`src/rtl/voice_allocator.sv`:
```
// Polyphonic voice allocator: parses one MIDI channel's note-on/off and all-notes-off
// messages and assigns notes to NUM_VOICES voices, stealing the oldest when all are busy.
module voice_allocator #(
  parameter int unsigned NUM_VOICES = 4,
  parameter int unsigned AGE_BITS   = 8,
  parameter int unsigned CHANNEL    = 0
) (
  input  logic                      clk,
  input  logic                      rst,
  input  logic [7:0]                midi_data,
  input  logic                      midi_valid,
  output logic [7*NUM_VOICES-1:0]   voice_note,
  output logic [7*NUM_VOICES-1:0]   voice_velocity,
  output logic [NUM_VOICES-1:0]     voice_gate,
  output logic [NUM_VOICES-1:0]     voice_trigger,
  output logic                      steal_event
);

  localparam int unsigned IDX_W = (NUM_VOICES > 1) ? $clog2(NUM_VOICES) : 1;
  localparam logic [AGE_BITS-1:0] AGE_MAX = '1;

  typedef enum logic [1:0] {ST_STATUS, ST_D1, ST_D2, ST_EXEC} state_e;

  state_e                state_q, state_d;
  logic [7:0]            status_q, status_d;
  logic                  rs_valid_q, rs_valid_d;
  logic [6:0]            d1_q, d1_d;
  logic [6:0]            note_q [NUM_VOICES];
  logic [6:0]            note_d [NUM_VOICES];
  logic [6:0]            vel_q  [NUM_VOICES];
  logic [6:0]            vel_d  [NUM_VOICES];
  logic [AGE_BITS-1:0]   age_q  [NUM_VOICES];
  logic [AGE_BITS-1:0]   age_d  [NUM_VOICES];
  logic [NUM_VOICES-1:0] gate_q, gate_d;
  logic [NUM_VOICES-1:0] trig_q, trig_d;
  logic                  steal_q, steal_d;

  logic                  exec_c, chan_ok_c, note_on_c, note_off_c, all_off_c;
  logic                  found_c;
  logic [IDX_W-1:0]      tgt_c;
  logic [AGE_BITS-1:0]   best_age_c;
  logic [6:0]            d2_c;

  always_ff @(posedge clk or posedge rst) begin
    if (rst) begin
      state_q    <= ST_STATUS;
      status_q   <= '0;
      rs_valid_q <= 1'b0;
      d1_q       <= '0;
      gate_q     <= '0;
      trig_q     <= '0;
      steal_q    <= 1'b0;
      for (int i = 0; i < NUM_VOICES; i++) begin
        note_q[i] <= '0;
        vel_q[i]  <= '0;
        age_q[i]  <= '0;
      end
    end else begin
      state_q    <= state_d;
      status_q   <= status_d;
      rs_valid_q <= rs_valid_d;
      d1_q       <= d1_d;
      gate_q     <= gate_d;
      trig_q     <= trig_d;
      steal_q    <= steal_d;
      for (int i = 0; i < NUM_VOICES; i++) begin
        note_q[i] <= note_d[i];
        vel_q[i]  <= vel_d[i];
        age_q[i]  <= age_d[i];
      end
    end
  end

  always_comb begin
    state_d    = (state_q == ST_EXEC) ? ST_D1 : state_q;
    status_d   = status_q;
    rs_valid_d = rs_valid_q;
    d1_d       = d1_q;
    gate_d     = gate_q;
    trig_d     = '0;
    steal_d    = 1'b0;
    for (int i = 0; i < NUM_VOICES; i++) begin
      note_d[i] = note_q[i];
      vel_d[i]  = vel_q[i];
      age_d[i]  = age_q[i];
    end
    exec_c     = 1'b0;
    found_c    = 1'b0;
    tgt_c      = '0;
    best_age_c = age_q[0];
    d2_c       = midi_data[6:0];

    // Parser; realtime bytes (>= F8) fall through untouched
    if (midi_valid && midi_data < 8'hF8) begin
      if (midi_data >= 8'hF0) begin
        rs_valid_d = 1'b0;
        state_d    = ST_STATUS;
      end else if (midi_data[7]) begin
        status_d   = midi_data;
        rs_valid_d = 1'b1;
        state_d    = ST_D1;
      end else if (state_q == ST_D2) begin
        exec_c  = 1'b1;
        state_d = ST_EXEC;
      end else if (state_q != ST_STATUS || rs_valid_q) begin
        if (status_q[7:5] == 3'b110) begin
          state_d = ST_D1;
        end else begin
          d1_d    = midi_data[6:0];
          state_d = ST_D2;
        end
      end
    end

    chan_ok_c  = exec_c && (status_q[3:0] == 4'(CHANNEL));
    note_on_c  = chan_ok_c && (status_q[7:4] == 4'h9) && (d2_c != 7'd0);
    note_off_c = chan_ok_c && ((status_q[7:4] == 4'h8) ||
                               ((status_q[7:4] == 4'h9) && (d2_c == 7'd0)));
    all_off_c  = chan_ok_c && (status_q[7:4] == 4'hB) &&
                 ((d1_q == 7'd123) || (d1_q == 7'd120));

    // Target: retrigger match, then lowest free voice, then oldest (lowest index on tie)
    for (int i = 0; i < NUM_VOICES; i++) begin
      if (!found_c && gate_q[i] && note_q[i] == d1_q) begin
        found_c = 1'b1;
        tgt_c   = IDX_W'(i);
      end
    end
    for (int i = 0; i < NUM_VOICES; i++) begin
      if (!found_c && !gate_q[i]) begin
        found_c = 1'b1;
        tgt_c   = IDX_W'(i);
      end
    end
    if (!found_c) begin
      for (int i = 1; i < NUM_VOICES; i++) begin
        if (age_q[i] > best_age_c) begin
          best_age_c = age_q[i];
          tgt_c      = IDX_W'(i);
        end
      end
    end

    if (note_off_c) begin
      for (int i = 0; i < NUM_VOICES; i++) begin
        if (gate_q[i] && note_q[i] == d1_q) gate_d[i] = 1'b0;
      end
    end

    if (all_off_c) gate_d = '0;

    if (note_on_c) begin
      steal_d       = !found_c;
      note_d[tgt_c] = d1_q;
      vel_d[tgt_c]  = d2_c;
      gate_d[tgt_c] = 1'b1;
      trig_d[tgt_c] = 1'b1;
      for (int i = 0; i < NUM_VOICES; i++) begin
        if (IDX_W'(i) == tgt_c)       age_d[i] = '0;
        else if (age_q[i] != AGE_MAX) age_d[i] = age_q[i] + AGE_BITS'(1);
      end
    end
  end

  always_comb begin
    for (int i = 0; i < NUM_VOICES; i++) begin
      voice_note[7*i +: 7]     = note_q[i];
      voice_velocity[7*i +: 7] = vel_q[i];
    end
  end

  assign voice_gate    = gate_q;
  assign voice_trigger = trig_q;
  assign steal_event   = steal_q;

endmodule

```
`config.mk`:
```
export PLATFORM = asap7
export DESIGN_NAME = voice_allocator
export DESIGN_NICKNAME = d
export VERILOG_FILES = /design/src/rtl/voice_allocator.sv
export SDC_FILE = /design/constraint.sdc
export NUM_CORES = 1
export LEC_CHECK = 0
export BUFFER_PORTS_ARGS = -buffer_cell BUFx2_ASAP7_75t_R
export CAP_MARGIN = 20
export CORE_MARGIN = 1
export CORE_UTILIZATION = 40
export CORNER = WC
export DETAILED_ROUTE_END_ITERATION = 7
export GPL_TIMING_DRIVEN = 0
export PLACE_DENSITY = 0.71
export SKIP_LAST_GASP = 1
export SLEW_MARGIN = 10
export SYNTH_ARGS = -nofsm -noshare
export SYNTH_HDL_FRONTEND = slang
export SYNTH_SLANG_ARGS = --single-unit
```
`constraint.sdc`:
```
# times in ps, capacitances in fF
create_clock -name clk -period 3310 [get_ports clk]
set_input_delay 496.5 -clock clk [delete_from_list [all_inputs] [get_ports clk]]
set_output_delay 496.5 -clock clk [all_outputs]
set_load 1 [all_outputs]
```
==> results of run 1 <==
==> power by group <==
group	switching, W	internal [W]
combinational	0.0000119	0.00000914
clock	0.0000165	0.0000199
sequential	0.000000863	0.0000258
total	0.0000293	0.0000548
==> worst paths after layout <==
path | from | to | slack [ps] | depth (start not counted)
min | status_q[7]$_DFFE_PP0P_ | status_q[7]$_DFFE_PP0P_ | 89 | 1
max reg2reg | age_q[17]$_DFFE_PP0P_ | voice_note[10]$_DFFE_PP0P_ | 2110 | 20
max in group asynchronous | rst | voice_velocity[20]$_DFFE_PP0P_ | 2712 | 5
max | age_q[17]$_DFFE_PP0P_ | voice_note[10]$_DFFE_PP0P_ | 2110 | 20
min reg2reg | status_q[7]$_DFFE_PP0P_ | status_q[7]$_DFFE_PP0P_ | 89 | 1
min in group asynchronous | rst | age_q[0]$_DFFE_PP0P_ | 394 | 2
==> stage by stage <==
stage          cells  setup slack (ps)  power [W]  instance area [um^2]  hold WS, ps
6_report        1234              2110  0.0000859                   140         88.8
3_3_place_gp    1198              2060  0.0000494                   133         87.2
2_1_floorplan    998              2219  0.0000464                   124         83.6
4_1_cts         1234              2111  0.0000860                   140         87.9
5_1_grt         1234              2064  0.0000884                   140         92.6
3_5_place_dp    1202              2121  0.0000498                   134         87.3
==> cells in the final DEF, fill, tap and decap left out, types with 7 or more instances in the layout <==
cell and count:
OAI21x1 12, OR2x2 17, NOR2x1 30, AND2x2 30, OR4x1 52, NAND2x1 72
OA21x2 91, DFFASRHQNx1 115, AND4x1 23, AOI211x1 10, AND3x1 28, OA211x2 15
AO211x2 10, AO21x1 37, AOI21x1 7, AO32x1 8, BUFx2 114, INVx1 120
AO22x1 8, XNOR2x2 16, AO221x1 12, OR3x1 34, XOR2x2 30, TIEHIx1 115
BUFx3 13, BUFx10 17, AOI22x1 7
==> logic make-up (layout without fill, tap and decap cells) <==
group | after synthesis | count (layout) | synth area share, %
adder cells (fa/ha/maj) | 2 | 2 | 0.221
XOR/XNOR | 46 | 46 | 6.20
AO/OA/AOI/OAI | 233 | 233 | 23.8
other | 1 | 115 | 0.0368
buffers and inverters | 184 | 294 | 9.08
flip-flops | 115 | 115 | 36.7
AND/OR/NAND/NOR | 303 | 303 | 24.0
==> area by class of cell <==
cell class	count	area, um^2	share of cell area, %
buffer	63	5.51	3.94
clock inverter	14	2.30	1.65
sequential	115	43.6	31.1
tie	115	5.03	3.59
inverter	121	5.34	3.81
timing repair buffer	78	6.50	4.64
clock buffer	18	3.57	2.55
tap	126	3.67	2.62
multi-input combinational	584	64.5	46.1
==> per-layer routing <==
metal,global-route usage [%],wire (um)
M2,22.4,1080
M3,18.1,1340
M4,2.06,280
M5,1.95,59
M6,0,0
M7,0,0
==> sequential cells by signal, indices dropped and copies added, names as in the netlist <==
| name | flops |
|---|---|
| age_q | 32 |
| voice_note | 28 |
| voice_velocity | 28 |
| status_q | 8 |
| d1_q | 7 |
| voice_gate | 4 |
| voice_trigger | 4 |
| state_q | 2 |
| rs_valid_q | 1 |
| steal_event | 1 |
==> worst reg2reg max path, stage by stage, from the launching register on <==
cell and delay, ps:
DFFASRHQNx1 128, INVx1 59, AO211x2 58, AO32x1 35, BUFx3 41, AOI211x1 75, OR3x1 78, AO21x1 43
AOI221x1 52, AND3x1 79, AO21x2 49, BUFx4f 43, AOI211x1 33, OR3x1 49, OR5x1 99, OA31x2 55
NAND2x2 36, AND3x1 50, BUFx6f 36, BUFx12f 34, OA21x2 32
==> results.json, run 1 <==
{
  "outcome": "finished clean",
  "cp.required_ps": 3400,
  "yosys_most_used_dff": "DFFASRHQNx1",
  "via_per_inst": 7.40,
  "cts_tree": "built",
  "ys_warn_count": 1,
  "htree_levels": 4,
  "die_h_um": 19.2,
  "cts_sinks": 115,
  "netlist.area_leader.share_pct": 36.7,
  "synthesis.area_um2": 119,
  "crit_chain": "INVx1 -> AO211x2 -> AO32x1 -> BUFx3 -> AOI211x1 -> OR3x1 -> AO21x1 -> AOI221x1 -> AND3x1 -> AO21x2 -> BUFx4f -> AOI211x1 -> OR3x1 -> OR5x1 -> OA31x2 -> NAND2x2 -> AND3x1 -> BUFx6f -> BUFx12f -> OA21x2",
  "start_util_pct": 40.7,
  "finalSetupTns_ps": 0,
  "ctsResizeCount": 0,
  "syn_inst": 884,
  "grt_util_all_layers_pct": 9.12,
  "critical_path_class": "reg -> reg",
  "worst_pin_slew_ps": 137,
  "layout.nets": 1106,
  "slew_violations": 0,
  "syn_area_per_cell_um2": 0.135,
  "cts_buffers": 17,
  "finalSetupViolations": 0,
  "async_reset_ff_share_pct": 100,
  "cp_num_buf_inv": 5,
  "post-dp-hpwl_um": 2110,
  "diodes": 0,
  "grt_pass1_vias": 8010,
  "area_growth_pct": 17.7,
  "gp_congestion": 0.593,
  "slowest_stage": "DFFASRHQNx1",
  "finClkSkew_ps": 9.41,
  "max_stage_delay_ps": 128,
  "fmax_ghz": 0.833,
  "routed_wirelength_um": 2760,
  "drtIter0Drc": 205,
  "num_rows": 63,
  "drive_gt1_share_pct": 36.1,
  "critPathArrivalTime_ps": 1290,
  "finalHoldViolCount": 0,
  "synth.most_common_cell": "INVx1",
  "critPathLaunchType": "register",
  "clockBufferDepth": 2,
  "dieArea_um2": 370,
  "grt_pass1_wl_um": 4250,
  "fillCellCount": 1449,
  "clk_latency_ps": 126,
  "ys_types": 44,
  "die-width_um": 19.2,
  "synth.area.top_cells": "DFFASRHQNx1 (37%), OA21x2 (7.8%), NAND2x1 (5.3%)",
  "power_density_nw_per_um2": 614,
  "post-route-util_pct": 47.9,
  "cts_setup_buffers": 0,
  "cp_max_fo": 10,
  "boundaryPins": 76,
  "synth_common_cells": "INVx1 (121), DFFASRHQNx1 (115), OA21x2 (91), NAND2x1 (72), OR4x1 (52)",
  "rsz0062_at_grt": "no",
  "overflow": 0,
  "vias": 9135,
  "slew_headroom_pct": 57.2,
  "min_period_ps": 1200,
  "cap_violations": 0,
  "core_um2": 292,
  "cts-root-buf": "BUFx4",
  "end_kind": "register",
  "clk_pin_slew_worst_paths_ps": 24,
  "ant_nets": 0,
  "grt_max_degree": 31,
  "post-route-period-util_pct": 36.3,
  "ys_ff_latch": 115,
  "hold_buffers": 0,
  "drcViolationCount": 0,
  "wire_per_inst_um": 2.24,
  "yosysTopAreaCell": "DFFASRHQNx1",
  "synth_seq_area_share_pct": 36.7,
  "p_leak_nw": 1760,
  "firstDrtPassIters": 4,
  "ir_worst_vdd_uv": 299,
  "critPathTopFamily": "compound AO/OA/AOI/OAI gates",
  "hold_class": "reg -> reg",
  "io_buffers": 74
}
Note: power is estimated with default switching activity, not from simulation.
==> run 2: changes to the inputs <==
--- a/config.mk
+++ b/config.mk
@@ -12,7 +12,7 @@
 export CORNER = WC
 export DETAILED_ROUTE_END_ITERATION = 7
 export GPL_TIMING_DRIVEN = 0
-export PLACE_DENSITY = 0.71
+export PLACE_DENSITY = 0.73
 export SKIP_LAST_GASP = 1
 export SLEW_MARGIN = 10
 export SYNTH_ARGS = -nofsm -noshare
==> constraint.sdc (replaced) <==
# times in ps, capacitances in fF
create_clock -name clk -period 1000 [get_ports clk]
set_input_delay 150 -clock clk [delete_from_list [all_inputs] [get_ports clk]]
set_output_delay 150 -clock clk [all_outputs]
set_load 1 [all_outputs]
==> results.json, run 2 (synthesized netlist as in run 1, its figures left out) <==
{
  "outcome": "complete, but fails checks",
  "violations": "setup timing",
  "fmax_ghz": 0.924,
  "finalSetupTns_ps": -6203,
  "area_growth_pct": 28.6,
  "gp_congestion": 0.587,
  "core_um2": 292,
  "worstReg2RegStart": "age_q[30]$_DFFE_PP0P_",
  "p_sw_share_pct": 35.4,
  "largest_reg_flops": 32,
  "finalHoldViolCount": 0,
  "finClkSkew_ps": 10.2,
  "die-width_um": 19.2,
  "p_sw_w": 0.000106,
  "cp.required_ps": 1093,
  "vias": 9612,
  "critical_path_class": "reg -> reg",
  "diodes": 0,
  "cts-root-buf": "BUFx4",
  "rr_worst_depth": 19,
  "firstDrtPassIters": 4,
  "htree_levels": 4,
  "post-dp-hpwl_um": 2090,
  "ant_nets": 0,
  "timing.rr.end": "voice_note[6]$_DFFE_PP0P_",
  "final_common_cell": "BUFx2",
  "regArea_um2": 43.6,
  "drive_gt1_share_pct": 42.2,
  "hold_class": "in -> async",
  "fillCellCount": 1388,
  "post-route-period-util_pct": 108,
  "final_cell_mix": "BUFx2 (146), INVx1 (117), DFFASRHQNx1 (115), TIEHIx1 (115), OA21x2 (91)",
  "internal_power_w": 0.000192,
  "io_buffers": 74,
  "slew_headroom_pct": 66.1,
  "start_util_pct": 40.7,
  "ir_worst_vdd_uv": 1150,
  "cp_max_fo": 5,
  "routed_wirelength_um": 2920,
  "die_h_um": 19.2,
  "reg2reg_slack_ps": -82,
  "critPathArrivalTime_ps": 1175,
  "num_rows": 63,
  "timing.final.ws_setup_ps": -81.7,
  "crit_top_cell": "OA21x2",
  "min_period_ps": 1082,
  "overflow": 0,
  "power_w": 0.000301,
  "clockBufferDepth": 2,
  "via_per_inst": 7.33,
  "layout.nets": 1184,
  "rsz0062_at_grt": "yes",
  "cts_tree": "built",
  "end_kind": "register",
  "critPathLaunchType": "register",
  "grt_pass1_vias": 8370,
  "combPwrFrac_pct": 29.0,
  "drcViolationCount": 0,
  "max_stage_delay_ps": 105,
  "p_leak_nw": 2130,
  "seq_power_share_pct": 29.3,
  "wire_per_inst_um": 2.23,
  "slowest_stage": "DFFASRHQNx1",
  "pwr-share-clk_pct": 41.7,
  "grt_pass1_wl_um": 4450,
  "drtIter0Drc": 261,
  "cts_buffers": 17,
  "worst_pin_slew_ps": 108,
  "dieArea_um2": 370,
  "grt_max_degree": 34,
  "boundaryPins": 76,
  "multi_input_area_um2": 65.8,
  "crit_chain": "XOR2x2 -> OR4x1 -> OA21x2 -> AO33x2 -> AO221x1 -> OR4x1 -> OA211x2 -> OA21x2 -> BUFx6f -> AND4x1 -> OR5x1 -> OR3x1 -> OR5x1 -> BUFx3 -> OA31x2 -> AO21x2 -> BUFx6f -> NAND2x1 -> OA21x2",
  "clk_latency_ps": 126,
  "cap_violations": 0,
  "power_density_nw_per_um2": 1970,
  "top_register": "age_q",
  "grt_util_all_layers_pct": 9.51,
  "cts_sinks": 115,
  "clk_pin_slew_worst_paths_ps": 27,
  "post-route-util_pct": 52.4,
  "finalSetupViolations": 96,
  "hold_buffers": 0,
  "slew_violations": 0,
  "hold_slack_ps": 56.2
}
## run 2: cell types whose count changed in the layout (fill, tap and decap cells not counted), sizes merged
cell     delta
BUF        +77
CKINVDC     +5
INV         -4
## run 2: how the worst max path moves through the flow
| stage | from | to | cells after the start | slack, ps |
|---|---|---|---|---|
| floorplan | age_q[30]$_DFFE_PP0P_ | voice_note[10]$_DFFE_PP0P_ | 19 | -65 |
| global placement | age_q[17]$_DFFE_PP0P_ | voice_note[11]$_DFFE_PP0P_ | 19 | -146 |
| detailed placement | age_q[17]$_DFFE_PP0P_ | voice_note[8]$_DFFE_PP0P_ | 19 | -156 |
| CTS | age_q[26]$_DFFE_PP0P_ | voice_note[0]$_DFFE_PP0P_ | 20 | -81 |
| global route | age_q[26]$_DFFE_PP0P_ | voice_note[10]$_DFFE_PP0P_ | 20 | -98 |
| finish | age_q[30]$_DFFE_PP0P_ | voice_note[6]$_DFFE_PP0P_ | 19 | -82 |
## run 2: power groups by stage
stage | clock [W] | combinational, W | sequential [W]
after floorplan | 0 | 0.0000609 | 0.0000909
after global placement | 0 | 0.0000700 | 0.0000916
after detailed placement | 0 | 0.0000723 | 0.0000906
after CTS | 0.000126 | 0.0000826 | 0.0000881
after global routing | 0.000130 | 0.0000906 | 0.0000883
final | 0.000125 | 0.0000872 | 0.0000881
## run 2: final cells by class
cell class                 count  area share, %
tie                          115           3.29
tap                          126           2.40
timing repair buffer         162           10.1
inverter                     121           3.52
clock buffer                  17           2.20
sequential                   115           28.5
clock inverter                15           2.41
multi-input combinational    584           43.0
buffer                        57           4.55
## run 2: through the flow
| stage | worst slack, ps | instances | instance area [um^2] |
|---|---|---|---|
| CTS | -81.5 | 1291 | 150 |
| global placement | -146 | 1198 | 134 |
| floorplan | -64.6 | 998 | 125 |
| detailed placement | -156 | 1203 | 136 |
| global route | -97.7 | 1312 | 153 |
| finish | -81.7 | 1312 | 153 |
## run 2: worst max-delay path, delay by kind of cell (launching register included)
| family | cells | cell delay (ps) |
|---|---|---|
| AO/OA/AOI/OAI | 8 | 387 |
| XOR/XNOR | 1 | 62 |
| buffers and inverters | 3 | 113 |
| flip-flops | 1 | 105 |
| AND/OR/NAND/NOR | 7 | 378 |
## run 2: metal layers
layer / track usage, % / up-vias / wire length [um]
M7: 0 / - / 0
M6: 0 / 0 / 0
M5: 1.83 / 0 / 57
M4: 2.20 / 73 / 310
M3: 19.7 / 647 / 1470
M2: 22.5 / 5364 / 1080
M1: - / 3528 / -
## run 2: repair_timing
item | 4_1_cts | 5_1_grt
endpoints found under the setup margin | 95 | 96
cloned | 8 | 3
resized for setup | 60 | 37
setup buffers | 50 | 22
pin swaps | 34 | 25
==> run 3: changes to the inputs <==
--- a/config.mk
+++ b/config.mk
@@ -7,7 +7,7 @@
 export LEC_CHECK = 0
 export BUFFER_PORTS_ARGS = -buffer_cell BUFx2_ASAP7_75t_R
 export CAP_MARGIN = 20
-export CORE_MARGIN = 1
+export CORE_MARGIN = 2
 export CORE_UTILIZATION = 40
 export CORNER = WC
 export DETAILED_ROUTE_END_ITERATION = 7
==> results.json, run 3 (synthesized netlist as in run 1, its figures left out) <==
{
  "grt_util_all_layers_pct": 7.74,
  "dieArea_um2": 451,
  "p_leak_nw": 2030,
  "grt_pass1_vias": 8360,
  "htree_levels": 4,
  "wl_m2_um": 1100,
  "post-route-period-util_pct": 108,
  "finClkSkew_ps": 9.78,
  "largest_reg_flops": 32,
  "cp.depth": 20,
  "final_cell_area_um2": 150,
  "regArea_um2": 43.6,
  "boundaryPins": 76,
  "grt_pass1_wl_um": 4520,
  "via_per_inst": 7.36,
  "core_um2": 292,
  "overflow": 0,
  "slew_headroom_pct": 57.0,
  "start_util_pct": 40.7,
  "fillCellCount": 1436,
  "die_h_um": 21.2,
  "gp_congestion": 0.591,
  "routed_wirelength_um": 2990,
  "hold_buffers": 0,
  "diodes": 0,
  "clk_latency_ps": 128,
  "end_kind": "register",
  "num_rows": 63,
  "critPathLaunchType": "register",
  "cts_tree": "built",
  "drtIter0Drc": 193,
  "multi_input_area_um2": 65.6,
  "cts-root-buf": "BUFx4",
  "top_register": "age_q",
  "ant_nets": 0,
  "hold_class": "in -> async",
  "min_period_ps": 1082,
  "clk_pin_slew_worst_paths_ps": 25,
  "slowest_stage": "DFFASRHQNx1",
  "m3_length_um": 1530,
  "area_growth_pct": 26.1,
  "firstDrtPassIters": 4,
  "post-route-util_pct": 51.3,
  "drive_gt1_share_pct": 41.2,
  "max_stage_delay_ps": 94,
  "finalSetupTns_ps": -6288,
  "final_cell_mix": "BUFx2 (149), INVx1 (118), DFFASRHQNx1 (115), TIEHIx1 (115), OA21x2 (91)",
  "final_common_cell": "BUFx2",
  "drcViolationCount": 0,
  "crit_chain": "BUFx6f -> XOR2x2 -> OR4x1 -> OA21x2 -> AO33x2 -> AO221x1 -> OR4x1 -> OA211x2 -> OA21x2 -> BUFx6f -> AND4x1 -> OR5x1 -> OR3x1 -> OR5x1 -> BUFx3 -> OA31x2 -> AO21x2 -> BUFx6f -> NAND2x1 -> OA21x2",
  "rr_worst_depth": 20,
  "finalHoldViolCount": 0,
  "die-width_um": 21.2,
  "worst_pin_slew_ps": 137,
  "slew_violations": 0,
  "dr_wl_m4_um": 289,
  "dpl-instance-area_um2": 135,
  "critPathArrivalTime_ps": 1176,
  "outcome": "complete, but fails checks",
  "power_density_nw_per_um2": 1960,
  "cts_buffers": 17,
  "clockBufferDepth": 2,
  "cp.required_ps": 1094,
  "ir_worst_vdd_uv": 935,
  "reg2reg_slack_ps": -82,
  "final_cells": 1301,
  "layout.nets": 1173,
  "cts_sinks": 115,
  "dp_cells": 1202,
  "grt_max_degree": 32,
  "critical_path_class": "reg -> reg",
  "violations": "setup timing",
  "critPathTopFamily": "compound AO/OA/AOI/OAI gates",
  "fmax_ghz": 0.924,
  "vias": 9570,
  "cap_violations": 0,
  "cp_max_fo": 5,
  "rsz0062_at_grt": "yes",
  "io_buffers": 74,
  "cp_num_buf_inv": 4,
  "wire_per_inst_um": 2.30,
  "post-dp-hpwl_um": 2200,
  "timing.final.ws_setup_ps": -81.7,
  "finalSetupViolations": 95
}
-- run 3: cell types whose count changed in the layout (fill, tap and decap cells not counted), sizes merged --
cell	before	now
BUF	236	225
-- run 3: timing repair --
item | CTS | global route
gates cloned | 4 | 1
endpoints found under the hold margin | 0 | 0
pin swaps | 26 | 6
endpoints found under the setup margin | 95 | 95
resized for setup | 27 | 20
setup buffers | 56 | 9
-- run 3: worst paths after layout --
check,start,endpoint
worst max-delay path,age_q[26]$_DFFE_PP0P_,voice_note[3]$_DFFE_PP0P_
worst min register to register,status_q[7]$_DFFE_PP0P_,status_q[7]$_DFFE_PP0P_
min in group clk,midi_valid,rs_valid_q$_DFFE_PP0P_
worst max register to register,age_q[26]$_DFFE_PP0P_,voice_note[3]$_DFFE_PP0P_
worst min-delay path,rst,age_q[2]$_DFFE_PP0P_
max in group asynchronous,rst,voice_velocity[12]$_DFFE_PP0P_
-- run 3: cell type report --
type / count / area share [%]
Buffer: 60 / 4.74
Timing Repair Buffer: 148 / 8.39
Sequential cell: 115 / 29.1
Clock inverter: 15 / 2.46
Multi-Input combinational cell: 584 / 43.7
Inverter: 121 / 3.58
Clock buffer: 17 / 2.25
Tap cell: 126 / 2.45
Tie cell: 115 / 3.35
-- run 3: report_power, final --
part           switching, W  internal [W]
clock network     0.0000597     0.0000650
registers        0.00000239     0.0000855
logic             0.0000427     0.0000373
-- run 3: per-layer routing --
layer,share of wire (%),up-vias,GRT usage (%)
M1,-,3506,-
M2,37,5384,17.7
M3,51,606,16.3
M4,9.7,74,1.64
M5,2.5,0,1.85
M6,0,0,0
M7,0,-,0
-- run 3: metrics by stage --
stage / power [W] / hold slack, ps / setup slack, ps
2_1_floorplan: 0.000152 / 83.6 / -64.6
3_3_place_gp: 0.000161 / 87.4 / -144
3_5_place_dp: 0.000162 / 87.3 / -152
4_1_cts: 0.000293 / 31.4 / -74.9
5_1_grt: 0.000303 / 28.1 / -101
6_report: 0.000295 / 33.1 / -81.7
